### config.mk
export PLATFORM = ihp-sg13g2
export DESIGN_NAME = ram_rd_arbiter
export DESIGN_NICKNAME = d
export VERILOG_FILES = /design/src/rtl/ram_rd_arbiter_pkg.sv /design/src/rtl/ram_rd_arbiter_rr_pick.sv /design/src/rtl/ram_rd_arbiter.sv
export SDC_FILE = /design/constraint.sdc
export NUM_CORES = 1
export LEC_CHECK = 0
export ABC_CLOCK_PERIOD_IN_PS = 2900
export BUFFER_PORTS_ARGS = -buffer_cell sg13g2_buf_4
export CAP_MARGIN = 10
export CORE_ASPECT_RATIO = 1.2
export CORE_MARGIN = 30
export CORE_UTILIZATION = 31
export DETAILED_ROUTE_END_ITERATION = 8
export GPL_TIMING_DRIVEN = 0
export PLACE_DENSITY_LB_ADDON = 0.25
export SLEW_MARGIN = 40
export SYNTH_ARGS = -nofsm -noshare
export SYNTH_HDL_FRONTEND = slang
export SYNTH_HIERARCHICAL = 1
export SYNTH_SLANG_ARGS = --single-unit
### constraint.sdc
create_clock -name clk -period 2.9 [get_ports clk]
set_clock_uncertainty 0.15 [all_clocks]
set_input_delay 0.145 -clock clk [delete_from_list [all_inputs] [get_ports clk]]
set_output_delay 0.145 -clock clk [all_outputs]
set_load 0.02 [all_outputs]
### src/rtl/ram_rd_arbiter_pkg.sv
// Shared constants and helpers for the RAM read arbiter.
// Index width helper keeps per-requester pointers compact.
package ram_arb_pkg;

  localparam int STATS_CNT_W = 16;

  function automatic int idx_w(input int n);
    return (n <= 1) ? 1 : $clog2(n);
  endfunction

endpackage

### src/rtl/ram_rd_arbiter_rr_pick.sv
// Round-robin picker: first active request at or above ptr,
// wrapping modulo N. Purely combinational.
module rr_pick #(
  parameter int N  = 4,
  parameter int IW = 2
) (
  input  logic [N-1:0]  req,
  input  logic [IW-1:0] ptr,
  output logic [N-1:0]  gnt,
  output logic [IW-1:0] gnt_idx,
  output logic          gnt_any
);

  logic found;

  always_comb begin
    gnt     = '0;
    gnt_idx = '0;
    found   = 1'b0;
    for (int k = 0; k < N; k++) begin
      int j;
      j = int'(ptr) + k;
      if (j >= N) j = j - N;
      if (!found && req[j]) begin
        found   = 1'b1;
        gnt[j]  = 1'b1;
        gnt_idx = IW'(j);
      end
    end
  end

  assign gnt_any = |req;

endmodule

### src/rtl/ram_rd_arbiter.sv
// Round-robin read arbiter in front of a single-port RAM.
// Optional per-requester stats under RAM_RD_ARBITER_STATS_EN.
module ram_rd_arbiter
  import ram_arb_pkg::*;
#(
  parameter int NUM_REQ_P = 4,
  parameter int ADDR_W_P  = 8,
  parameter int DATA_W_P  = 64
) (
  input  logic                          clk,
  input  logic                          rst_n,
`ifdef RAM_RD_ARBITER_STATS_EN
  output logic [NUM_REQ_P*STATS_CNT_W-1:0] grant_cnt,
`endif
  input  logic [NUM_REQ_P-1:0]          req_val,
  input  logic [NUM_REQ_P*ADDR_W_P-1:0] req_addr,
  output logic [NUM_REQ_P-1:0]          req_rdy,
  output logic [NUM_REQ_P-1:0]          resp_val,
  output logic [ADDR_W_P-1:0]           resp_addr,
  output logic [DATA_W_P-1:0]           resp_data,
  input  logic [NUM_REQ_P-1:0]          resp_rdy,
  output logic                          mem_rd_req_val,
  output logic [ADDR_W_P-1:0]           mem_rd_req_addr,
  input  logic                          mem_rd_req_rdy,
  input  logic                          mem_rd_resp_val,
  input  logic [ADDR_W_P-1:0]           mem_rd_resp_addr,
  input  logic [DATA_W_P-1:0]           mem_rd_resp_data,
  output logic                          mem_rd_resp_rdy
);

  localparam int IW = idx_w(NUM_REQ_P);
  localparam logic [IW-1:0] LAST = IW'(NUM_REQ_P - 1);

  logic [IW-1:0]        ptr;
  logic [IW-1:0]        owner;
  logic [IW-1:0]        ptr_nxt;
  logic [NUM_REQ_P-1:0] gnt;
  logic [IW-1:0]        gnt_idx;
  logic                 gnt_any;
  logic                 hs;
  logic [ADDR_W_P-1:0]  addr_a [NUM_REQ_P];

  rr_pick #(
    .N  (NUM_REQ_P),
    .IW (IW)
  ) u_pick (
    .req     (req_val),
    .ptr     (ptr),
    .gnt     (gnt),
    .gnt_idx (gnt_idx),
    .gnt_any (gnt_any)
  );

  for (genvar i = 0; i < NUM_REQ_P; i++) begin : g_addr
    assign addr_a[i] = req_addr[i*ADDR_W_P +: ADDR_W_P];
  end

  assign mem_rd_req_val  = gnt_any;
  assign mem_rd_req_addr = addr_a[gnt_idx];
  assign req_rdy         = gnt & {NUM_REQ_P{mem_rd_req_rdy}};
  assign hs              = mem_rd_req_val & mem_rd_req_rdy;
  assign ptr_nxt = (gnt_idx == LAST) ? '0 : gnt_idx + IW'(1);

  always_ff @(posedge clk) begin
    if (!rst_n) begin
      ptr   <= '0;
      owner <= '0;
    end else if (hs) begin
      ptr   <= ptr_nxt;
      owner <= gnt_idx;
    end
  end

  // Response side is steered purely by the registered owner.
  always_comb begin
    resp_val        = '0;
    resp_val[owner] = mem_rd_resp_val;
  end

  assign mem_rd_resp_rdy = resp_rdy[owner];
  assign resp_addr       = mem_rd_resp_addr;
  assign resp_data       = mem_rd_resp_data;

`ifdef RAM_RD_ARBITER_STATS_EN
  for (genvar i = 0; i < NUM_REQ_P; i++) begin : g_cnt
    logic [STATS_CNT_W-1:0] cnt;
    always_ff @(posedge clk) begin
      if (!rst_n)
        cnt <= '0;
      else if (hs && gnt[i] && (cnt != '1))
        cnt <= cnt + STATS_CNT_W'(1);
    end
    assign grant_cnt[i*STATS_CNT_W +: STATS_CNT_W] = cnt;
  end
`endif

endmodule

### After elaboration in Yosys (flattened, before gate mapping)

Cells that the tools add are included.

* bits in registers: 4
* input bits: 116
* output and inout bits: 90
* logic and storage cells: 88

* $add $sub $neg: 8
* magnitude comparators: 15
* equality and inequality tests: 1
* muxes and demuxes: 43
* bitwise logic cells: 7
* reduce and logical (&&, ||, !) cells: 12

Operators by type and width (count)
* greater-or-equal comparator 32 x 1 -> 1 bit (second input constant): 4
* < comparator 32 x 4 -> 1 bit (second input constant): 4
* two-way mux 32 bit: 4
* greater-or-equal comparator 32 x 4 -> 1 bit (second input constant): 3
* subtractor 32 x 4 -> 32 bit (second input constant): 3
* two-way mux 1 bit: 17
* binary-select mux 8 bit (select 2 bit): 1
* two-way mux 4 bit: 4
* two-way mux 8 bit: 2
* OR 4 bit: 3
* binary-select mux 1 bit (select 2 bit): 5
* demux 1 bit (select 2 bit): 5
* two-way mux 2 bit: 5
* bitwise AND 4 bit: 2
* logical AND 1 bit: 8
* adder 2 x 2 -> 3 bit (second input constant): 2
* OR reduction 4 bit: 1
* subtractor 2 x 3 -> 4 bit (second input constant): 1
* adder 2 x 1 -> 3 bit (second input constant): 1
* greater-or-equal comparator 2 x 3 -> 1 bit (second input constant): 1
* greater-or-equal comparator 3 bit (second input constant): 1
* logical NOT 1 bit: 3
* < comparator 2 x 3 -> 1 bit (second input constant): 1
* inverter 2 -> 3 bit: 1
* other kinds (4): 4

### Depth between registers and ports, before layout

Gate-level depths: netlist (run 1).

* depth after elaboration: 19
* depth in mapped cells: 7
* depth with buffers taken out: 6

### Cells and area by module

Netlist (run 1), hierarchy kept.

Modules (own cells, without submodules)
* ram_rd_arbiter: instances 1, cells an instance 112, area each 1386.2 µm², seq. area each 196.0 µm²
* rr_pick: instances 1, cells an instance 32, area each 312.1 µm², seq. area each 0.0 µm²

### Worst setup path after synthesis (run 1)

Ideal clock, no wire load.

* path type: reg2out
* start: register ptr[0]
* end: output port mem_rd_req_addr[0]
* arrival: 0.999 ns
* required time: 2.605 ns
* setup slack: 1.606 ns
* cell stages (with the launch flop): 6
* path buffers: 1
* cells stage by stage: dfrbpq_1 nand2b_1 o21ai_1 a221oi_1 buf_16 mux4_1

* cells in the longest elaborated chain, start to end: 19
* elaborated cells on any way between the ends: 44
* classes of those cells: add/sub (7); order compare (4); mux (26); bitwise (1); reduce/logical (6)

RTL lines
* start, declared: RTL line ram_rd_arbiter.sv:34 `logic [IW-1:0] ptr;`
* start signal, assigned: RTL line ram_rd_arbiter.sv:69 `ptr <= ptr_nxt;`
* parallel branches: the longest is 14 deep, another holds subtractor 32 x 4 -> 32 bit
* two-way mux 2 bit *: RTL line ram_rd_arbiter_rr_pick.sv:24 `if (!found && req[j]) begin`
* net gnt_idx[0]: RTL line ram_rd_arbiter.sv:38 `logic [IW-1:0] gnt_idx;`
* inverter 2 -> 3 bit (implied by the code) *: RTL line ram_rd_arbiter.sv:59 `assign mem_rd_req_addr = addr_a[gnt_idx];`
* binary-select mux 8 bit (select 2 bit) *: RTL line ram_rd_arbiter.sv:59
* two-way mux 8 bit (implied by the code) * (2 in a row): RTL line ram_rd_arbiter.sv:59
* end, declared: RTL line ram_rd_arbiter.sv:23 `output logic [ADDR_W_P-1:0] mem_rd_req_addr,`

Mark *: on every way through the listed nets, which the timed path passes. The select of a mux whose other input is x is not followed.

### Final worst setup path (run 1)

* start: register ptr[1]
* end: output port mem_rd_req_addr[1]

Same word-level chain as after synthesis.

==> results of run 1 <==
-- layout by cell type (no fill, tap or decap), types with 4 or more instances in the layout --
| cell type | n |
|---|---|
| a21oi_1 | 7 |
| buf_1 | 75 |
| nor2b_1 | 6 |
| and2_1 | 5 |
| tiehi | 4 |
| dfrbpq_1 | 4 |
| buf_4 | 136 |
| nand2_1 | 4 |
| nor2_1 | 6 |
| inv_1 | 5 |
| o21ai_1 | 4 |
| mux4_1 | 9 |
| a221oi_1 | 4 |
| nand2b_1 | 4 |
-- logic make-up (layout without fill, tap and decap cells) --
logic type,Yosys count,after routing,synth area share (%)
other cells,1,4,0.4274
mux,9,9,20.19
compound gates,16,16,10.04
buf+inv,80,220,39.10
xor+xnor,1,1,0.8547
flops,4,4,11.54
simple gates,33,33,17.84
-- state kept, by name (all words and copies together) (netlist names) --
name   flops
ptr        2
owner      2
-- per-stage QoR --
step	hold WS [ns]	instance area (um2)	setup WS (ns)	total power, W	util [%]
2_1_floorplan	0.08547	1720	1.606	0.0002377	-
3_3_place_gp	0.1549	3651	1.498	0.0003818	68.44
3_5_place_dp	0.1591	3672	0.9936	0.0003888	68.84
4_1_cts	0.0009665	3716	0.8284	0.0004398	69.66
5_1_grt	0.05526	3732	0.7509	0.0004592	69.97
6_report	0.05056	3732	0.8250	0.0004404	69.97
-- worst reg2reg max path: cells and delay by family (launching register included) --
| kind | cells | stage delay [ns] |
|---|---|---|
| compound gates | 2 | 0.27 |
| flops | 1 | 0.22 |
| buf+inv | 3 | 0.40 |
| simple gates | 2 | 0.13 |
| xor+xnor | 1 | 0.09 |
-- where the power goes --
group | switching (W) | internal [W]
Combinational | 0.000127 | 0.000177
Clock | 0.0000149 | 0.0000375
Sequential | 0.00000362 | 0.0000805
-- worst paths after layout --
path | startpoint | endpoint | slack (ns) | cells past startpoint
max | ptr[1] | mem_rd_req_addr[1] | 0.82 | 8
min | mem_rd_req_rdy | owner[1] | 0.05 | 3
max reg2reg | ptr[1] | ptr[1] | 1.52 | 8
min reg2reg | owner[1] | owner[1] | 0.19 | 2
-- area by class of cell --
class	instances	area, um2
timing repair buffer	137	1969
fill	272	1602
multi-input combinational	59	831.0
buffer	75	636.9
sequential	4	196.0
clock buffer	3	43.55
tie	4	29.03
inverter	5	27.22
-- what timing repair did --
action                                 CTS  global route
setup buffers                            0             0
hold buffers                             0             1
endpoints found under the hold margin    0             1
setup endpoints to repair                0             0
-- layer usage --
metal | vias up | track usage, %
Metal5 | - | 0
Metal2 | 550 | 16.19
Metal1 | 707 | -
Metal3 | 10 | 14.84
Metal4 | 0 | 0
==> results.md, run 1 <==
- Synth Register Bits: 4
- Synth top cells by count: buf_1, mux4_1, a21oi_1
- Tcrit/Tclk final: 71.55%
- First-pass GRT wire length: 13,740 um
- Die width: 127.6 um
- Routed Antenna Nets: 0
- CTS sink cnt: 4
- Worst-Margin Slew: 0.3878 ns
- Largest net degree at the start of global routing: 9
- Finish-stage setup viols: 0
- CTS tree: done
- CTS-repair resized insts: 0
- Worst rel slew slack: 84.53%
- Die area: 18,000 um2
- Share of cells above drive strength 1: 49.13%
- RSZ-0062 raised after global routing: false
- Fin. Hold Viols: 0
- Worst path bufs/invs: 5
- Area Growth Syn to Fin: 119.8%
- Metal3 Wirelength: 6058 um
- Std cell rows: 21
- Synth unique cells: 23
- Via/cell ratio: 4.415
- Non-Filler Instances: 287
- TritonRoute pass-1 iters: 4
- CP top delay family: buffers and inverters
- Worst EP required: 2.61 ns
- Crit path kind: flip-flop to primary output
- Seq/Total Area, Yosys: 11.54%
- Tmin final: 2.075 ns
- Worst skew pair latency: 0.15 ns
- Dominant synthesized flop cell: dfrbpq_1
- Wire per inst: 38.28 um
- CP cell instances: buf_8, buf_1, a21oi_1, a221oi_1, buf_16, buf_1, mux4_1, buf_4
- WL final: 10,990 um
- Crit path max fanout: 8
- GR Overflow Total: 0
- Leakage: 142.7 nW
- Initial Util: 31.84%
- Worst VDD drop: 1.273 mV
- Avg Cell Area, Syn: 11.79 um2
- CTS root buffer: buf_4
- Cell mode on critical path: buf_1
- Area share of the largest cell type after synthesis: 30.77%
- Post-route DRC violation count: 0
- Max-slew violations: 0
- Final GP Congestion: 0.6549
- Cells after DPL: 283
- DR vias: 1,267
- First DRT Iteration DRCs: 33
- Most frequent cell after synthesis: buf_1
- Worst path slowest cell: mux4_1
- Nets: 405
- Antenna violations before repair: 0
- Synth area leaders: buf_1, mux4_1, dfrbpq_1, buf_16, a21oi_1
- DP HPWL: 10,560 um
- TritonCTS buffer count: 3
- CTS clk-pin slew, worst paths: 0.03 ns
- Status: complete, no violations
- Cells after synthesis: 144
- Core area: 5334 um2
- Total GRT Usage: 7.745%
- I/O pins: 206
- Post-synthesis instance area: 1698 um2
- Ys Warns: 4
- H-Tree Depth: 1
- Vias in the first global route: 1,337
- Max-fanout violation count: 0
- Longest Clk Path Bufs: 2
- Max-cap violations: 0
- Crit start category: flip-flop
- Highest routed layer: Metal4
- PwrDens: 118.0 nW/um2
- Num tapcells: 0
- Fmax: 481.9 MHz
- DRT Metal2 WL: 4900 um
- PortBufs: 133
- Synth area leader: buf_1
- WL Metal4: 27 um
- Crit path DAT: 1.78 ns
- Worst hold path class: input port to flip-flop
- Critical Path Sink Type: primary output
- Critical Path Max Stage Delay: 0.33 ns
- Die Y: 141.1 um
- Inserted Diodes: 0
- Setup TNS: 0 ns
No activity file was read; power rests on OpenSTA's default activity.
==> run 2: changes to the inputs <==
Settings changed: ABC_CLOCK_PERIOD_IN_PS 2900 to 1970, CORE_UTILIZATION 31 to 29.
Clock period 2.9 ns to 1.97 ns, I/O delays scaled along.
==> results.md, run 2 (synthesis gave the netlist of run 1 again) <==
- Crit path max fanout: 8
- Wire per inst: 38.93 um
- CTS tree: done
- Multi-input gate area: 831.0 um2
- Placed cell area: 3672 um2
- Worst EP required: 1.72 ns
- Vias in the first global route: 1,307
- Psw: 0.0002123 W
- Max-slew violations: 0
- Setup ws final: 0.1280 ns
- Reg area: 196.0 um2
- CP top delay family: buffers and inverters
- Finish-stage setup viols: 0
- Tmin final: 1.842 ns
- Longest Clk Path Bufs: 2
- Post-route DRC violation count: 0
- Setup slack after placement: 0.1315 ns
- I/O pins: 206
- Worst hold path class: input port to flip-flop
- Clock power share: 11.9%
- Setup TNS: 0 ns
- Tcrit/Tclk final: 93.50%
- GR Overflow Total: 0
- Share of cells above drive strength 1: 49.48%
- Inserted Diodes: 0
- Crit start category: flip-flop
- Worst path slowest cell: mux4_1
- Fin. Hold Viols: 0
- Switching share of power: 32.84%
- PortBufs: 133
- PwrDens: 173.1 nW/um2
- Crit path DAT: 1.59 ns
- Worst rel slew slack: 88.72%
- Max-fanout violation count: 0
- Worst path bufs/invs: 5
- Part of the power in combinational logic: 68.8%
- Most common cell after layout, fill and taps aside: buf_4
- Worst skew pair latency: 0.15 ns
- First-pass GRT wire length: 14,570 um
- Commonest non-fill, non-tap cells in the layout: buf_4, buf_1, mux4_1
- Design area: 3734 um2
- Routed Antenna Nets: 0
- Crit path kind: flip-flop to primary output
- DP HPWL: 10,570 um
- CTS clk-pin slew, worst paths: 0.03 ns
- Post-CTS setup buffer count: 0
- Via/cell ratio: 4.575
- DR vias: 1,313
- Area Growth Syn to Fin: 119.9%
- Largest net degree at the start of global routing: 9
- Max-cap violations: 0
- Core area: 5788 um2
- Int Pwr: 0.0004340 W
- Std cell rows: 22
- Leakage: 168.5 nW
- Seq pwr share: 19.2%
- Utilization after layout: 64.51%
- Total GRT Usage: 7.821%
- Die area: 18,680 um2
- WL final: 11,170 um
- Antenna violations before repair: 0
- Critical Path Max Stage Delay: 0.28 ns
- Die width: 129.9 um
- Critical Path Sink Type: primary output
- Largest regs: owner x2, ptr x2
- RSZ-0062 raised after global routing: false
- TritonCTS buffer count: 3
- CTS sink cnt: 4
- Worst-Margin Slew: 0.2828 ns
- Final GP Congestion: 0.6816
- TritonRoute pass-1 iters: 4
- Status: complete, no violations
- Fmax: 542.9 MHz
- First DRT Iteration DRCs: 87
- CTS root buffer: buf_4
- Num tapcells: 0
- Filler Cells Inserted: 313
- Initial Util: 29.34%
- Die Y: 143.8 um
- CP cell instances: buf_8, buf_1, a21oi_1, a221oi_1, buf_16, buf_2, mux4_1, buf_4
- H-Tree Depth: 1
- Worst VDD drop: 1.526 mV
- Nets: 405
## run 2: cell types whose count changed in the layout (fill, tap and decap cells not counted)
cell	change
buf_1	-1
buf_2	+1
## run 2: path summary, 6_finish.rpt
path             startpoint  slack, ns                  to  cells after the start
max                  ptr[1]       0.13  mem_rd_req_addr[6]                      8
min          mem_rd_req_rdy      0.005            owner[1]                      3
max reg2reg          ptr[1]       0.35              ptr[1]                      9
min reg2reg          ptr[1]       0.20              ptr[1]                      2
## run 2: per-layer routing
metal / wire, um / up-vias / global-route usage, %
Metal1: - / 708 / -
Metal2: 4746 / 601 / 15.49
Metal3: 6395 / 4 / 15.65
Metal4: 31 / 0 / 0
Metal5: 0 / - / 0
## run 2: power by group through the flow
stage	Combinational, W	Sequential (W)	Clock (W)
global route	0.000469	0.000125	0.0000858
global placement	0.000437	0.000125	0
detailed placement	0.000446	0.000125	0
floorplan	0.000226	0.000123	0
finish	0.000445	0.000124	0.0000770
CTS	0.000449	0.000125	0.0000786
## run 2: area by class of cell
| type | count | share of cell area, % |
|---|---|---|
| buffer | 75 | 17.06 |
| clock buffer | 3 | 1.166 |
| inverter | 5 | 0.7289 |
| multi-input combinational | 59 | 22.25 |
| sequential | 4 | 5.248 |
| tie | 4 | 0.7775 |
| timing repair buffer | 137 | 52.77 |
## run 2: through the flow
stage	std cells	total power, W	hold slack, ns
2_1_floorplan	147	0.0003499	0.03897
5_1_grt	287	0.0006797	0.01574
3_3_place_gp	280	0.0005622	0.1104
4_1_cts	287	0.0006520	0.005377
6_report	287	0.0006465	0.004707
3_5_place_dp	283	0.0005715	0.1120
## run 2: tightest hold or removal path, delay by kind of cell
kind                   cells  cell delay [ns]
buffers and inverters      1             0.08
AND/OR/NAND/NOR            1             0.05
AO/OA/AOI/OAI              1             0.05
## run 2: timing repair
item / 4_1_cts / 5_1_grt
setup endpoints to repair: 7 / 0
hold buffers: 1 / 0
hold endpoints to repair: 4 / 0
gates resized for setup: 1 / 0
==> run 3: changes to the inputs <==
Settings changed: CORE_UTILIZATION 29 to 28, SYNTH_HIERARCHICAL 1 to not set.
==> results.md, run 3 <==
- Total GRT Usage: 7.615%
- Crit path DAT: 1.54 ns
- Cell mode on critical path: buf_8
- Die area: 18,630 um2
- Finish-stage setup viols: 0
- Dominant synthesized flop cell: dfrbpq_1
- Final Power: 0.0006082 W
- Area Growth Syn to Fin: 124.8%
- Std cell rows: 22
- Nets: 403
- TritonCTS buffer count: 3
- Via/cell ratio: 4.463
- I/O pins: 206
- DR vias: 1,272
- GR Overflow Total: 0
- Avg Cell Area, Syn: 11.50 um2
- Wire per inst: 38.15 um
- Worst hold path class: input port to flip-flop
- First DRT Iteration DRCs: 28
- Area share of the largest cell type after synthesis: 32.00%
- Status: complete, no violations
- Seq/Total Area, Yosys: 12.00%
- First-pass GRT wire length: 14,190 um
- WL Metal4: 21 um
- Cells after DPL: 280
- Metal3 Wirelength: 6081 um
- Routed Antenna Nets: 0
- Die Y: 143.7 um
- Synth area leader: buf_1
- Antenna violations before repair: 0
- Inserted Diodes: 0
- Leakage: 172.2 nW
- Most frequent cell after synthesis: buf_1
- CP cell instances: buf_8, buf_1, nand2b_1, a21oi_1, nor3_2, buf_8, buf_2, mux4_1, buf_4
- Crit path max fanout: 8
- PortBufs: 132
- Crit start category: flip-flop
- Post-synthesis instance area: 1633 um2
- Worst EP required: 1.72 ns
- DRT Metal2 WL: 4769 um
- Placed cell area: 3593 um2
- CTS tree: done
- Worst path slowest cell: mux4_1
- Commonest non-fill, non-tap cells in the layout: buf_4, buf_1, mux4_1
- Tmin final: 1.787 ns
- Hold depth: 4
- CTS clk-pin slew, worst paths: 0.03 ns
- Num tapcells: 0
- Setup TNS: 0 ns
- Critical Path Sink Type: primary output
- DP HPWL: 10,540 um
- Largest net degree at the start of global routing: 9
- Hold WS: 0.1480 ns
- Cells after synthesis: 142
- PwrDens: 165.7 nW/um2
- Synth area leaders: buf_1, mux4_1, dfrbpq_1, buf_8, a21oi_1
- TritonRoute pass-1 iters: 4
- CTS sink cnt: 4
- Reg2Reg Setup Slack: 0.70 ns
- Synth Register Bits: 4
- Worst-Margin Slew: 0.2646 ns
- Post-CTS setup buffer count: 0
- Fin. Hold Viols: 0
- Post-route DRC violation count: 0
- Vias in the first global route: 1,447
- Critical Path Max Stage Delay: 0.28 ns
- Synth unique cells: 24
- Initial Util: 28.41%
- Worst path bufs/invs: 5
- Min-Delay Endpoint: owner[0]
- WL final: 10,870 um
- Longest Clk Path Bufs: 2
- Reg2Reg Launch Point: ptr[1]
- Crit path kind: flip-flop to primary output
- Design area: 3671 um2
- Ys Warns: 1
- Final GP Congestion: 0.6741
- Worst skew pair latency: 0.15 ns
- CTS root buffer: buf_4
- Max-cap violations: 0
- Max-fanout violation count: 0
- Largest regs: owner x2, ptr x2
- HP Start: req_val[1]
- R2R Path End: owner[1]
- Most common cell after layout, fill and taps aside: buf_4
- RSZ-0062 raised after global routing: false
- Fmax: 559.7 MHz
- Highest routed layer: Metal4
- Non-Filler Instances: 285
- Share of cells above drive strength 1: 49.82%
- Worst rel slew slack: 89.45%
- Synth top cells by count: buf_1, mux4_1, a21oi_1, inv_1, nand2_1
- Die width: 129.7 um
- H-Tree Depth: 1
- Max-slew violations: 0
- FF-to-FF path depth: 6
- Tcrit/Tclk final: 90.70%
- CP top delay family: buffers and inverters
- Core area: 5748 um2
- Worst VDD drop: 1.236 mV
## run 3: per-layer routing
metal | track usage (%) | vias to the layer above
Metal1 | - | 700
Metal2 | 15.31 | 570
Metal3 | 15.07 | 2
Metal4 | 0 | 0
Metal5 | 0 | -
## run 3: final cells by class
| cell class | instances | area (um2) |
|---|---|---|
| multi-input cells | 55 | 798.3 |
| fillers | 298 | 2077 |
| plain buffers | 75 | 593.3 |
| repair buffers | 137 | 1972 |
| inverters | 7 | 38.10 |
| clock buffers | 3 | 43.55 |
| tie cells | 4 | 29.03 |
| flip-flops and latches | 4 | 196.0 |
## run 3: report_power, final
part           internal, W  switching (W)
registers         0.000118     0.00000475
logic             0.000237       0.000173
clock network    0.0000552      0.0000199
## run 3: timing repair
item / in CTS / in global routing
endpoints found under the hold margin: 3 / 0
hold buffers: 2 / 0
resized for setup: 0 / 1
endpoints found under the setup margin: 0 / 8
## run 3: worst max-delay path by stage
| stage | startpoint | to | slack, ns | cells past startpoint |
|---|---|---|---|---|
| after floorplan | ptr[1] | mem_rd_req_addr[0] | 0.82 | 6 |
| after global placement | ptr[0] | mem_rd_req_addr[3] | 0.66 | 5 |
| after detailed placement | ptr[1] | mem_rd_req_addr[4] | 0.17 | 9 |
| after CTS | ptr[1] | mem_rd_req_addr[4] | 0.001 | 9 |
| after global routing | ptr[1] | mem_rd_req_addr[4] | 0.08 | 9 |
| final | ptr[1] | mem_rd_req_addr[4] | 0.18 | 9 |
## run 3: tightest hold or removal path, stage by stage
cell	delay, ns
buf_4	0.07
a21oi_1	0.08
or4_1	0.11
a21oi_1	0.06
## run 3: logic make-up (layout without fill, tap and decap cells)
logic type | count (synthesis) | in the layout | share of synthesized area [%]
compound gates | 16 | 16 | 10.55
buf+inv | 82 | 222 | 38.67
flops | 4 | 4 | 12.00
mux | 9 | 9 | 21.00
other cells | 1 | 4 | 0.4445
simple gates | 30 | 30 | 17.33
## run 3: per-stage QoR
step,worst slack (ns),util (%)
2_1_floorplan,0.8185,-
6_report,0.1833,63.86
5_1_grt,0.08358,63.86
3_5_place_dp,0.1731,62.50
4_1_cts,0.001302,63.83
3_3_place_gp,0.6559,62.12
